--- src/rtl/mem_arbiter_if.sv ---
// Bus bundle for mem_arbiter: CPU and loader request ports plus shared read data.
// Requesters drive through the master modport, the arbiter uses the slave modport.
interface mem_arbiter_if #(
  parameter int AW = 4,
  parameter int DW = 8
);
  logic          c_req;
  logic          c_we;
  logic [AW-1:0] c_addr;
  logic [DW-1:0] c_wdata;
  logic          c_lock;
  logic          c_gnt;
  logic          c_ack;
  logic          l_req;
  logic          l_we;
  logic [AW-1:0] l_addr;
  logic [DW-1:0] l_wdata;
  logic          l_lock;
  logic          l_gnt;
  logic          l_ack;
  logic [DW-1:0] rdata;

  modport master (
    output c_req, c_we, c_addr, c_wdata, c_lock,
    output l_req, l_we, l_addr, l_wdata, l_lock,
    input  c_gnt, c_ack, l_gnt, l_ack, rdata
  );

  modport slave (
    input  c_req, c_we, c_addr, c_wdata, c_lock,
    input  l_req, l_we, l_addr, l_wdata, l_lock,
    output c_gnt, c_ack, l_gnt, l_ack, rdata
  );
endinterface

--- src/rtl/mem_arbiter.sv ---
// Round-robin CPU/loader arbiter owning the 16x8 unified memory.
// Optional owner lock for atomic RMW: define MEM_ARB_LOCK_EN.
module mem_arbiter #(
  parameter int AW    = 4,
  parameter int DW    = 8,
  parameter int DEPTH = 1 << AW
) (
  input  logic clk,
  input  logic rst_n,
  mem_arbiter_if.slave bus
);

  typedef enum logic [1:0] {
    S_IDLE,
    S_GRANT,
    S_ACK
  } state_e;

  state_e        state_q;
  logic          own_q;
  logic          last_q;
  logic          we_q;
  logic [AW-1:0] addr_q;
  logic [DW-1:0] wdata_q;
  logic [DW-1:0] rdata_q;
  logic          c_gnt_q;
  logic          l_gnt_q;
  logic          c_ack_q;
  logic          l_ack_q;
  logic [DW-1:0] mem_q [DEPTH];

  logic c_cand;
  logic l_cand;
  logic pick_l;

`ifdef MEM_ARB_LOCK_EN
  logic lock_q;
  logic lreq_q;
`else
  logic unused_lock;
  assign unused_lock = bus.c_lock ^ bus.l_lock;
`endif

  // own_q/last_q/pick_l: 1 = loader, 0 = CPU
  always_comb begin
    c_cand = bus.c_req;
    l_cand = bus.l_req;
`ifdef MEM_ARB_LOCK_EN
    if (lock_q) begin
      c_cand = bus.c_req & ~own_q;
      l_cand = bus.l_req & own_q;
    end
`endif
    pick_l = l_cand & (~c_cand | ~last_q);
  end

  always_ff @(posedge clk) begin
    if (!rst_n) begin
      state_q <= S_IDLE;
      own_q   <= 1'b0;
      last_q  <= 1'b1;
      we_q    <= 1'b0;
      addr_q  <= '0;
      wdata_q <= '0;
      rdata_q <= '0;
      c_gnt_q <= 1'b0;
      l_gnt_q <= 1'b0;
      c_ack_q <= 1'b0;
      l_ack_q <= 1'b0;
`ifdef MEM_ARB_LOCK_EN
      lock_q  <= 1'b0;
      lreq_q  <= 1'b0;
`endif
    end else begin
      unique case (state_q)
        S_IDLE: begin
          if (c_cand | l_cand) begin
            state_q <= S_GRANT;
            own_q   <= pick_l;
            c_gnt_q <= ~pick_l;
            l_gnt_q <= pick_l;
            we_q    <= pick_l ? bus.l_we    : bus.c_we;
            addr_q  <= pick_l ? bus.l_addr  : bus.c_addr;
            wdata_q <= pick_l ? bus.l_wdata : bus.c_wdata;
`ifdef MEM_ARB_LOCK_EN
            lreq_q  <= pick_l ? bus.l_lock  : bus.c_lock;
            if (!lock_q) last_q <= pick_l;
`else
            last_q  <= pick_l;
`endif
          end
        end
        S_GRANT: begin
          if (we_q) begin
            mem_q[addr_q] <= wdata_q;
            rdata_q       <= wdata_q;
          end else begin
            rdata_q       <= mem_q[addr_q];
          end
          c_ack_q <= ~own_q;
          l_ack_q <= own_q;
          state_q <= S_ACK;
`ifdef MEM_ARB_LOCK_EN
          lock_q  <= lreq_q;
`endif
        end
        S_ACK: begin
          c_gnt_q <= 1'b0;
          l_gnt_q <= 1'b0;
          c_ack_q <= 1'b0;
          l_ack_q <= 1'b0;
          state_q <= S_IDLE;
        end
        default: state_q <= S_IDLE;
      endcase
    end
  end

  assign bus.c_gnt = c_gnt_q;
  assign bus.l_gnt = l_gnt_q;
  assign bus.c_ack = c_ack_q;
  assign bus.l_ack = l_ack_q;
  assign bus.rdata = rdata_q;

endmodule

--- src/flat_wrapper.sv ---
// flat-port wrapper written by rule: the top's interface ports become plain ports
module mem_arbiter_flat 
#(
  parameter int AW    = 4,
  parameter int DW    = 8,
  parameter int DEPTH = 1 << AW
)
  (clk, rst_n, bus_c_req, bus_c_we, bus_c_addr, bus_c_wdata, bus_c_lock, bus_l_req, bus_l_we, bus_l_addr, bus_l_wdata, bus_l_lock, bus_c_gnt, bus_c_ack, bus_l_gnt, bus_l_ack, bus_rdata);
  mem_arbiter_if #(.AW(AW), .DW(DW)) bus_i ();
  input  logic clk;
  input  logic rst_n;
  input wire logic [$bits(bus_i.c_req)-1:0] bus_c_req;
  input wire logic [$bits(bus_i.c_we)-1:0] bus_c_we;
  input wire logic [$bits(bus_i.c_addr)-1:0] bus_c_addr;
  input wire logic [$bits(bus_i.c_wdata)-1:0] bus_c_wdata;
  input wire logic [$bits(bus_i.c_lock)-1:0] bus_c_lock;
  input wire logic [$bits(bus_i.l_req)-1:0] bus_l_req;
  input wire logic [$bits(bus_i.l_we)-1:0] bus_l_we;
  input wire logic [$bits(bus_i.l_addr)-1:0] bus_l_addr;
  input wire logic [$bits(bus_i.l_wdata)-1:0] bus_l_wdata;
  input wire logic [$bits(bus_i.l_lock)-1:0] bus_l_lock;
  output wire logic [$bits(bus_i.c_gnt)-1:0] bus_c_gnt;
  output wire logic [$bits(bus_i.c_ack)-1:0] bus_c_ack;
  output wire logic [$bits(bus_i.l_gnt)-1:0] bus_l_gnt;
  output wire logic [$bits(bus_i.l_ack)-1:0] bus_l_ack;
  output wire logic [$bits(bus_i.rdata)-1:0] bus_rdata;
  assign bus_i.c_req = bus_c_req;
  assign bus_i.c_we = bus_c_we;
  assign bus_i.c_addr = bus_c_addr;
  assign bus_i.c_wdata = bus_c_wdata;
  assign bus_i.c_lock = bus_c_lock;
  assign bus_i.l_req = bus_l_req;
  assign bus_i.l_we = bus_l_we;
  assign bus_i.l_addr = bus_l_addr;
  assign bus_i.l_wdata = bus_l_wdata;
  assign bus_i.l_lock = bus_l_lock;
  assign bus_c_gnt = bus_i.c_gnt;
  assign bus_c_ack = bus_i.c_ack;
  assign bus_l_gnt = bus_i.l_gnt;
  assign bus_l_ack = bus_i.l_ack;
  assign bus_rdata = bus_i.rdata;
  mem_arbiter #(.AW(AW), .DW(DW), .DEPTH(DEPTH)) u_core (.clk(clk), .rst_n(rst_n), .bus(bus_i));
endmodule
--- config.mk ---
export PLATFORM = ihp-sg13g2
export DESIGN_NAME = mem_arbiter_flat
export DESIGN_NICKNAME = d
export VERILOG_FILES = /design/src/rtl/mem_arbiter_if.sv /design/src/rtl/mem_arbiter.sv /design/src/flat_wrapper.sv
export SDC_FILE = /design/constraint.sdc
export NUM_CORES = 1
export LEC_CHECK = 0
export ABC_AREA = 1
export CAP_MARGIN = 10
export CORE_UTILIZATION = 60
export CTS_BUF_LIST = sg13g2_buf_8 sg13g2_buf_16
export CTS_CLUSTER_SIZE = 4
export DETAILED_ROUTE_END_ITERATION = 7
export DONT_BUFFER_PORTS = 1
export PLACE_DENSITY = 0.91
export SYNTH_ARGS = -nofsm -noshare
export SYNTH_HDL_FRONTEND = slang
export SYNTH_SLANG_ARGS = --single-unit
--- constraint.sdc ---
create_clock -name clk -period 1.6 [get_ports clk]
set_input_delay 0.32 -clock clk [delete_from_list [all_inputs] [get_ports clk]]
set_output_delay 0.32 -clock clk [all_outputs]
set_load 0.02 [all_outputs]
==> flow_summary_export.csv, run 1 <==
group,metric,value,unit
outcome,outcome,"complete, but fails checks",
outcome,violations,"max-fanout violations",
critical_path,cp_max_fo,8,
floorplan,num_rows,39,
floorplan,fp.dieW,188,µm
placement,gp_congestion,0.471,
critical_path,path_delay_family,"buffers and inverters",
power_and_ir_drop,clkPwrFrac,41.6,%
cells_and_area,final_cell_count_no_fill,1133,
critical_path,critPathBufInv,6,
cts,clock_latency,0.37,ns
global_routing,grt_usage,11.2,%
sta,hold_viol_final,0,
cells_and_area,antenna_cells,0,
yosys,synth.cell_area,14000,µm²
floorplan,coreArea,22400,µm²
critical_path,regToRegStartpoint,"u_core.state_q[0]$_SDFFE_PN0P_",
cts,cts_hold_buf,0,
cts,clk_pin_slew_worst_paths,0.03,ns
sta,period_needed,1.52,ns
global_routing,grt_first_pass_wirelength,45500,µm
hold_path,hold_start,"bus_c_wdata[5]",
power_and_ir_drop,p_leak,488,nW
placement,io_buffers,0,
cells_and_area,nets,1164,
critical_path,cp.arrival,1.75,ns
global_routing,antenna_found_initial,0,
sta,clock.fmax,0.658,GHz
sta,tightest_slew,0.333,ns
critical_path,worst-setup-path-type,"reg2reg",
power_and_ir_drop,p_int,8.56,mW
floorplan,io_pins,44,
critical_path,crit_start,"u_core.state_q[0]$_SDFFE_PN0P_",
yosys,ys_ff_latch,157,
critical_path,required,1.83,ns
placement,place_area,15000,µm²
yosys,synth_warnings,1,
power_and_ir_drop,peakVddDrop,8220,µV
cts,cts-root-buf,"buf_8",
critical_path,crit_path_top_delay_cell,"dfrbpq_1",
power_and_ir_drop,p_comb_share,5.1,%
detailed_routing,wl_per_cell,26.4,µm
sta,finalMaxSlewViolations,0,
cells_and_area,final_util,74.1,%
cts,tritoncts,"done",
detailed_routing,drt-total-wl,29900,µm
cells_and_area,drive_gt1_share,6.80,%
cts,htree_num_levels,5,
yosys,syn_inst,882,
cells_and_area,syn2layout_area_growth,19.1,%
detailed_routing,via_per_inst,6.27,
sta,period_share,95.0,%
yosys,yosysUniqueCellTypes,21,
detailed_routing,ant_nets,0,
hold_path,hp-class,"in2reg",
sta,maxSlewHeadroom,86.7,%
detailed_routing,drtIter0Drc,586,
detailed_routing,first_pass_iters,5,
floorplan,initial_utilization,62.3,%
global_routing,grt_overflow,0,
cells_and_area,design_area,16600,µm²
cts,numCtsBuffers,49,
critical_path,cp_cell_sequence,"inv_4 -> nor2_2 -> inv_4 -> nor2_2 -> nand2_2 -> inv_8 -> buf_1 -> nand3_1 -> buf_4 -> buf_1 -> o21ai_1",
floorplan,dieArea,35200,µm²
cts,cts_max_path_buffers,3,
detailed_routing,vias,7108,
critical_path,cp-end-kind,"register",
power_and_ir_drop,pwr-share-seq,53.3,%
floorplan,tap_cells,0,
run,drv_cap,0,
detailed_routing,route.detailed.drc,0,
yosys,ys_seq_area_share,55.1,%
power_and_ir_drop,powerDensity,622,nW/µm²
yosys,syn_area_per_cell,15.8,µm²
sta,setup_viol,0,
critical_path,start_kind,"register",
floorplan,die_y,188,µm
power_and_ir_drop,p_sw,1.78,mW
sta,finClkSkew,0.00885,ns
yosys,ys.flop_type,"dfrbpq_1",
global_routing,grt_max_degree,17,
power_and_ir_drop,switching_share,17.2,%
placement,hpwlAfterDp,19800,µm
critical_path,critPathMaxStageDelay,0.23,ns
cts,ctsResizeCount,0,
placement,dp_cells,1066,
sta,fanout_violations,1,
cts,cts_num_sinks,157,
global_routing,grt_pass1_vias,6693,
==> cell families (layout without fill, tap and decap cells) <==
logic type,count (synthesis),in the layout,synth area share (%)
flops,157,157,55.1
buf+inv,95,190,7.64
compound gates,185,185,12.5
simple gates,444,444,24.7
other cells,1,157,0.0520
==> routing by layer <==
metal	GRT usage [%]	up-vias	routed length, µm
Metal2	29.6	3228	14700
Metal5	0	-	34
Metal3	15.4	499	11600
Metal1	-	3374	-
Metal4	1.43	7	3560
==> Yosys cell counts, types with 17 or more instances <==
master	n	area (µm²)
nand2_1	266	1930
a21oi_1	31	281
nor2_1	59	428
o21ai_1	129	1170
inv_1	18	98.0
buf_1	25	181
nand3_1	77	699
nor2b_1	35	318
a22oi_1	17	184
dfrbpq_1	157	7690
buf_4	19	276
==> final timing paths <==
check                                        end  slack [ns]  cells past startpoint
setup reg to reg    u_core.mem_q[5][3]$_DFFE_PP_        0.08                     11
hold / removal    u_core.wdata_q[5]$_SDFFE_PN0P_        0.07                      2
setup / recovery    u_core.mem_q[5][3]$_DFFE_PP_        0.08                     11
hold reg to reg     u_core.mem_q[0][5]$_DFFE_PP_        0.29                      2
==> cell usage in the layout (no fill, tap or decap) <==
| master | Yosys | routed |
|---|---|---|
| inv_2 | 2 | 2 |
| buf_1 | 25 | 98 |
| tiehi | 1 | 157 |
| nor3_1 | 1 | 1 |
| nor2_1 | 59 | 59 |
| nand2_2 | 1 | 1 |
| nor2b_1 | 35 | 35 |
| o21ai_1 | 129 | 129 |
| inv_8 | 1 | 1 |
| buf_4 | 19 | 8 |
| nand2_1 | 266 | 266 |
| buf_2 | 14 | 8 |
| a21oi_1 | 31 | 31 |
| inv_4 | 2 | 2 |
| nand3_1 | 77 | 77 |
| dfrbpq_1 | 157 | 157 |
| buf_16 | 0 | 16 |
| buf_8 | 14 | 34 |
| a221oi_1 | 8 | 8 |
| nor2_2 | 5 | 5 |
| inv_1 | 18 | 21 |
| a22oi_1 | 17 | 17 |
==> final cells by class <==
class	count	area, µm²
timing repair buffer	115	924
clock inverter	3	16.3
fill	866	5800
inverter	23	152
clock buffer	49	1500
multi-input combinational	629	5200
sequential	157	7690
tie	157	1140
==> power by group through the flow <==
stage	Clock [mW]	Combinational [mW]	Sequential, mW
finish	4.30	0.530	5.51
global route	4.48	0.583	5.51
CTS	4.30	0.504	5.51
detailed placement	0	0.489	5.55
global placement	0	0.475	5.54
floorplan	0	0.344	5.53
==> metrics by stage <==
step | total power, mW | hold slack (ns) | setup WS [ns] | setup TNS [ns]
floorplan | 5.87 | 0.265 | 0.493 | 0
global placement | 6.02 | 0.274 | 0.200 | 0
detailed placement | 6.04 | 0.279 | 0.109 | 0
CTS | 10.3 | 0.0504 | 0.0242 | 0
global route | 10.6 | 0.0544 | -0.00924 | -0.0143
finish | 10.3 | 0.0681 | 0.0799 | 0
==> sequential cells by signal (all words and copies together) (netlist names) <==
register / cells
u_core.we_q: 1
u_core.state_q: 2
u_core.bus.rdata: 8
u_core.mem_q: 128
u_core.addr_q: 4
u_core.bus.l_ack: 1
u_core.bus.c_gnt: 1
u_core.bus.c_ack: 1
u_core.bus.l_gnt: 1
u_core.last_q: 1
u_core.own_q: 1
u_core.wdata_q: 8
==> what timing repair did <==
item | CTS | global route
pin swaps | 0 | 1
setup buffers | 2 | 13
setup endpoints to repair | 1 | 30
(Power assumes the default switching activity.)
==> run 2: changes to the inputs <==
--- a/config.mk
+++ b/config.mk
@@ -6,6 +6,7 @@
 export NUM_CORES = 1
 export LEC_CHECK = 0
 export ABC_AREA = 1
+export ABC_CLOCK_PERIOD_IN_PS = 1600
 export CAP_MARGIN = 10
 export CORE_UTILIZATION = 60
 export CTS_BUF_LIST = sg13g2_buf_8 sg13g2_buf_16
@@ -13,6 +14,7 @@
 export DETAILED_ROUTE_END_ITERATION = 7
 export DONT_BUFFER_PORTS = 1
 export PLACE_DENSITY = 0.91
+export REMOVE_ABC_BUFFERS = 1
 export SYNTH_ARGS = -nofsm -noshare
 export SYNTH_HDL_FRONTEND = slang
 export SYNTH_SLANG_ARGS = --single-unit
==> run 2 against run 1 <==
Effect of this change: the flow finishes with violations (max-fanout violations, negative setup slack); worst setup slack got worse by 0.088 ns; clock-buffer cell count did not move; sequential cell count did not move; critical path depth rose by 1; first-iteration DRC count rose by 6.7%; via count fell by 0.51%; register-to-register slack got worse by 0.09 ns; largest power group unchanged; worst hold slack improved by 0.010 ns.
==> flow_summary_export.csv, run 2 (synthesized netlist as in run 1, its figures left out) <==
group,metric,value,unit
detailed_routing,vias,7072,
detailed_routing,drtIter0Drc,625,
cts,cts-root-buf,"buf_8",
detailed_routing,ant_nets,0,
critical_path,required,1.83,ns
critical_path,worst-setup-path-type,"reg2reg",
placement,place_area,15000,µm²
placement,hpwlAfterDp,19900,µm
critical_path,r2r_slack,-0.008,ns
cts,cts_hold_buf,0,
critical_path,cp-end-kind,"register",
outcome,outcome,"complete, but fails checks",
cells_and_area,nets,1163,
detailed_routing,via_per_inst,6.25,
floorplan,io_pins,44,
detailed_routing,wl_metal3,11700,µm
sta,tightest_slew,0.342,ns
sta,holdWs,0.0781,ns
cts,tritoncts,"done",
cells_and_area,syn2layout_area_growth,18.9,%
cells_and_area,largest-register,"u_core.mem_q",
critical_path,cp_cell_sequence,"inv_4 -> nor2_2 -> inv_4 -> nor2_2 -> nand2_2 -> inv_8 -> buf_1 -> nand3_1 -> buf_1 -> buf_1 -> nand2_1 -> o21ai_1",
critical_path,critPathBufInv,6,
detailed_routing,metal2_length,15300,µm
global_routing,antenna_found_initial,0,
power_and_ir_drop,p_leak,490,nW
sta,worst_slack,-0.00820,ns
cells_and_area,most-common-layout-cells,"nand2_1 (266), tiehi (157), dfrbpq_1 (156)",
sta,period_share,101,%
critical_path,path_delay_family,"simple AND/OR/NAND/NOR gates",
cells_and_area,antenna_cells,0,
detailed_routing,drt-total-wl,30400,µm
global_routing,grt_first_pass_wirelength,43500,µm
detailed_routing,wl_metal4,3370,µm
placement,io_buffers,0,
power_and_ir_drop,powerDensity,624,nW/µm²
hold_path,hp-class,"in2reg",
critical_path,path_common_cell,"buf_1",
critical_path,crit_path_top_delay_cell,"nand3_1",
sta,maxSlewHeadroom,86.3,%
power_and_ir_drop,power,10.4,mW
floorplan,dieArea,35200,µm²
critical_path,critPathMaxStageDelay,0.25,ns
global_routing,grt_overflow,0,
cells_and_area,layout_commonest_cell,"nand2_1",
floorplan,num_rows,39,
cts,numCtsBuffers,49,
floorplan,tap_cells,0,
cts,htree_num_levels,5,
critical_path,cp.arrival,1.84,ns
detailed_routing,wl_per_cell,26.9,µm
power_and_ir_drop,peakVddDrop,15200,µV
outcome,violations,"max-fanout violations, negative setup slack",
sta,fanout_violations,1,
floorplan,die_y,188,µm
sta,finalMaxSlewViolations,0,
cts,clk_pin_slew_worst_paths,0.03,ns
critical_path,start_kind,"register",
sta,finClkSkew,0.00953,ns
placement,gp_congestion,0.446,
floorplan,fp.dieW,188,µm
detailed_routing,first_pass_iters,5,
cells_and_area,largest_register_ffs,128,
sta,setup_viol,1,
global_routing,grt_pass1_vias,6586,
detailed_routing,route.detailed.drc,0,
critical_path,cp_max_fo,8,
run,drv_cap,0,
cts,cts_num_sinks,157,
floorplan,initial_utilization,62.3,%
global_routing,grt_usage,10.6,%
sta,clock.fmax,0.622,GHz
cells_and_area,drive_gt1_share,6.36,%
sta,period_needed,1.61,ns
cts,clock_latency,0.37,ns
floorplan,coreArea,22400,µm²
cts,cts_max_path_buffers,3,
sta,hold_viol_final,0,
cells_and_area,design_area,16600,µm²
global_routing,grt_max_degree,17,
[run 2: cell count changes in the layout (fill, tap and decap cells not counted)]
cell and delta:
buf_2 -1, buf_1 +5, buf_8 +2, dfrbpq_1 -1, buf_4 -7, dfrbpq_2 +1
[run 2: power breakdown]
part,internal (mW),total [mW],switching (mW)
registers,5.45,5.51,0.0535
clock network,2.97,4.30,1.33
logic,0.153,0.561,0.409
total,8.57,10.4,1.80
[run 2: worst paths after layout]
| path | depth (start not counted) | start | to |
|---|---|---|---|
| max reg2reg | 12 | u_core.state_q[0]$_SDFFE_PN0P_ | u_core.mem_q[1][3]$_DFFE_PP_ |
| min | 2 | bus_c_wdata[0] | u_core.wdata_q[0]$_SDFFE_PN0P_ |
| max | 12 | u_core.state_q[0]$_SDFFE_PN0P_ | u_core.mem_q[1][3]$_DFFE_PP_ |
| min reg2reg | 2 | u_core.mem_q[5][7]$_DFFE_PP_ | u_core.mem_q[5][7]$_DFFE_PP_ |
[run 2: timing repair]
action	in CTS	in global routing
setup buffers	0	7
resized for setup	0	2
setup endpoints to repair	0	20
endpoints found under the hold margin	0	0
[run 2: final cells by class]
cell class	count	area [µm²]
inverters	23	152
flip-flops and latches	157	7690
tie cells	157	1140
repair buffers	114	896
clock buffers	49	1500
clock inverters	3	16.3
fillers	859	5830
multi-input cells	629	5200
[run 2: metrics by stage]
stage	setup slack [ns]	utilization, %	cells	setup TNS, ns
after global placement	0.156	66.9	1072	0
final	-0.00820	74.0	1132	-0.00820
after global routing	-0.0798	74.0	1132	-1.15
after CTS	0.0332	73.7	1125	0
after floorplan	-0.618	-	966	-39.92
after detailed placement	0.0827	67.0	1073	0
[run 2: worst reg2reg max path: cells and delay by family, from the launching register on]
family	cells	stage delay [ns]
and+or+nand+nor	5	0.62
buffers and inverters	6	0.60
DFF	1	0.20
AOI/OAI and AO/OA	1	0.06
[run 2: layer usage]
metal	vias to the layer above	share of wire [%]	GRT usage (%)
Metal2	3222	50	27.7
Metal4	4	11	0.892
Metal5	-	0.066	0
Metal3	470	39	15.3
Metal1	3376	-	-
==> run 3: changes to the inputs <==
--- a/config.mk
+++ b/config.mk
@@ -5,15 +5,14 @@
 export SDC_FILE = /design/constraint.sdc
 export NUM_CORES = 1
 export LEC_CHECK = 0
-export ABC_AREA = 1
 export ABC_CLOCK_PERIOD_IN_PS = 1600
+export BUFFER_PORTS_ARGS = -buffer_cell sg13g2_buf_2
 export CAP_MARGIN = 10
 export CORE_UTILIZATION = 60
 export CTS_BUF_LIST = sg13g2_buf_8 sg13g2_buf_16
-export CTS_CLUSTER_SIZE = 4
+export CTS_CLUSTER_SIZE = 7
 export DETAILED_ROUTE_END_ITERATION = 7
-export DONT_BUFFER_PORTS = 1
-export PLACE_DENSITY = 0.91
+export PLACE_DENSITY = 0.94
 export REMOVE_ABC_BUFFERS = 1
 export SYNTH_ARGS = -nofsm -noshare
 export SYNTH_HDL_FRONTEND = slang
==> run 3 against run 2 <==
Effect of this change: the run ends with max-fanout violations unresolved; via count shrank 14%; clock power rose by 2%; wire length grew 1.8%; clock skew increased by 0.0055 ns; highest routed layer unchanged.
==> flow_summary_export.csv, run 3 <==
group,metric,value,unit
cells_and_area,nets,911,
sta,hold_viol_final,0,
yosys,synthTopCellsByArea,"dfrbpq_1 (57%), mux2_1 (18%), mux4_1 (4.2%)",
power_and_ir_drop,p_sw,1.90,mW
yosys,synthMuxAreaShare,22.4,%
yosys,synth-xor-area-share,0.108,%
cts,clock_latency,0.38,ns
critical_path,cp.arrival,1.80,ns
sta,fanout_violations,1,
yosys,yosysMostFrequentCell,"dfrbpq_1",
sta,clock.fmax,0.646,GHz
critical_path,required,1.85,ns
yosys,ys_ff_latch,157,
cells_and_area,largest-register,"u_core.mem_q",
power_and_ir_drop,peakVddDrop,19900,µV
floorplan,coreArea,22000,µm²
sta,worst_slack,0.0525,ns
yosys,syn_area_per_cell,22.2,µm²
detailed_routing,wl_per_cell,35.2,µm
yosys,yosysTopAreaCellShare,57.1,%
sta,period_share,96.7,%
run,drv_cap,0,
floorplan,die_y,185,µm
global_routing,grt_usage,12.2,%
detailed_routing,via_per_inst,6.91,
cts,tritoncts,"done",
floorplan,io_pins,44,
cells_and_area,largest_register_ffs,128,
yosys,synth-simple-area-share,8.10,%
floorplan,initial_utilization,61.2,%
detailed_routing,drt-total-wl,30900,µm
power_and_ir_drop,pwr-share-seq,52.3,%
critical_path,cp_max_fo,8,
cts,cts_num_sinks,157,
detailed_routing,drtIter0Drc,622,
detailed_routing,route.detailed.drc,0,
global_routing,grt_first_pass_wirelength,46500,µm
global_routing,grt_pass1_vias,6007,
placement,post-place-ws,0.132,ns
critical_path,worst-setup-path-type,"reg2reg",
cells_and_area,drive_gt1_share,13.3,%
detailed_routing,vias,6079,
floorplan,num_rows,39,
detailed_routing,wl_metal4,3350,µm
cells_and_area,syn2layout_area_growth,23.6,%
power_and_ir_drop,p_int,8.70,mW
cts,htree_num_levels,5,
cells_and_area,multi_input_area,5150,µm²
cells_and_area,seq_area,7690,µm²
yosys,yosysTopAreaCell,"dfrbpq_1",
cells_and_area,antenna_cells,0,
yosys,syn_inst,606,
critical_path,start_kind,"register",
sta,tightest_slew,0.521,ns
detailed_routing,metal2_length,15600,µm
cells_and_area,design_area,16600,µm²
power_and_ir_drop,clkPwrFrac,41.5,%
placement,gp_congestion,0.540,
yosys,ys_seq_area_share,57.1,%
cts,cts-root-buf,"buf_8",
power_and_ir_drop,p_comb_share,6.1,%
sta,period_needed,1.55,ns
cells_and_area,fillCellCount,760,
floorplan,dieArea,34200,µm²
sta,maxSlewHeadroom,79.2,%
cts,clk_pin_slew_worst_paths,0.03,ns
yosys,synth_warnings,1,
sta,holdWs,0.101,ns
yosys,synth.cell_area,13500,µm²
detailed_routing,first_pass_iters,5,
yosys,yosysUniqueCellTypes,26,
cts,cts_max_path_buffers,3,
power_and_ir_drop,p_leak,481,nW
global_routing,antenna_found_initial,0,
global_routing,grt_max_degree,17,
critical_path,cp-end-kind,"register",
detailed_routing,wl_metal3,11900,µm
detailed_routing,ant_nets,0,
placement,hpwlAfterDp,19800,µm
yosys,synth_common_cells,"dfrbpq_1 (157), mux2_1 (135), nand2_1 (44)",
hold_path,hp-class,"in2reg",
cts,cts_hold_buf,0,
yosys,synth_compound_area_share,7.57,%
placement,io_buffers,41,
cells_and_area,most-common-layout-cells,"dfrbpq_1 (157), tiehi (157), mux2_1 (135)",
floorplan,tap_cells,0,
outcome,outcome,"complete, but fails checks",
yosys,ys.flop_type,"dfrbpq_1",
placement,place_area,15100,µm²
sta,finalMaxSlewViolations,0,
cts,numCtsBuffers,49,
outcome,violations,"max-fanout violations",
power_and_ir_drop,powerDensity,637,nW/µm²
power_and_ir_drop,switching_share,17.9,%
sta,setup_viol,0,
sta,finClkSkew,0.0150,ns
floorplan,fp.dieW,185,µm
yosys,synth_comb_area_leader,"multiplexers",
global_routing,grt_overflow,0,
-- run 3: kinds of logic (layout without fill, tap and decap cells) --
family	Yosys count	in the layout
compound gates	101	101
buf+inv	70	188
simple gates	126	126
flops	157	157
xor+xnor	1	1
other cells	1	157
mux	150	150
-- run 3: final cells by class --
type                            instances  share of cell area [%]
Clock inverter                          3                  0.0981
Sequential cell                       157                    46.2
Timing Repair Buffer                  130                    6.65
Clock buffer                           49                    9.04
Inverter                                6                   0.196
Multi-Input combinational cell        378                    31.0
Tie cell                              157                    6.85
-- run 3: final timing paths --
kind	from	endpoint	slack, ns	cells past startpoint
setup / recovery	u_core.state_q[0]$_SDFFE_PN0P_	u_core.mem_q[9][4]$_DFFE_PP_	0.05	8
hold / removal	rst_n	u_core.last_q$_SDFFE_PN1P_	0.10	2
setup reg to reg	u_core.state_q[0]$_SDFFE_PN0P_	u_core.mem_q[9][4]$_DFFE_PP_	0.05	8
hold reg to reg	u_core.mem_q[6][3]$_DFFE_PP_	u_core.mem_q[6][3]$_DFFE_PP_	0.31	2
-- run 3: timing repair --
item                                    CTS  global route
endpoints found under the setup margin    0            35
setup buffers                             0             6
resized for setup                         0             4
-- run 3: power groups by stage --
| stage | clock network, mW | registers [mW] | logic [mW] |
|---|---|---|---|
| final | 4.40 | 5.55 | 0.648 |
| after global routing | 4.57 | 5.56 | 0.694 |
| after CTS | 4.37 | 5.55 | 0.618 |
| after detailed placement | 0 | 5.59 | 0.594 |
| after global placement | 0 | 5.58 | 0.562 |
| after floorplan | 0 | 5.62 | 0.332 |
-- run 3: per-stage QoR --
stage | std cells | util (%) | total power, mW | setup TNS (ns)
finish | 880 | 75.6 | 10.6 | 0
global route | 880 | 75.6 | 10.8 | -0.305
CTS | 874 | 75.4 | 10.5 | 0
detailed placement | 822 | 68.5 | 6.18 | 0
global placement | 822 | 68.5 | 6.14 | 0
floorplan | 698 | - | 5.95 | -35.55
-- run 3: critical path, cell delays in order, from the launching register on --
cell      delay, ns
dfrbpq_1       0.26
nor2b_2        0.19
nand3_1        0.10
buf_2          0.15
nor3_2         0.19
buf_1          0.12
nand2_1        0.08
buf_2          0.18
mux2_1         0.16
-- run 3: routing by layer --
metal / GRT usage, % / vias to the layer above / part of all wire [%]
Metal4: 0.869 / 12 / 11
Metal3: 16.8 / 483 / 38
Metal2: 33.2 / 2873 / 50
Metal1: - / 2711 / -
Metal5: 0 / - / 0.31
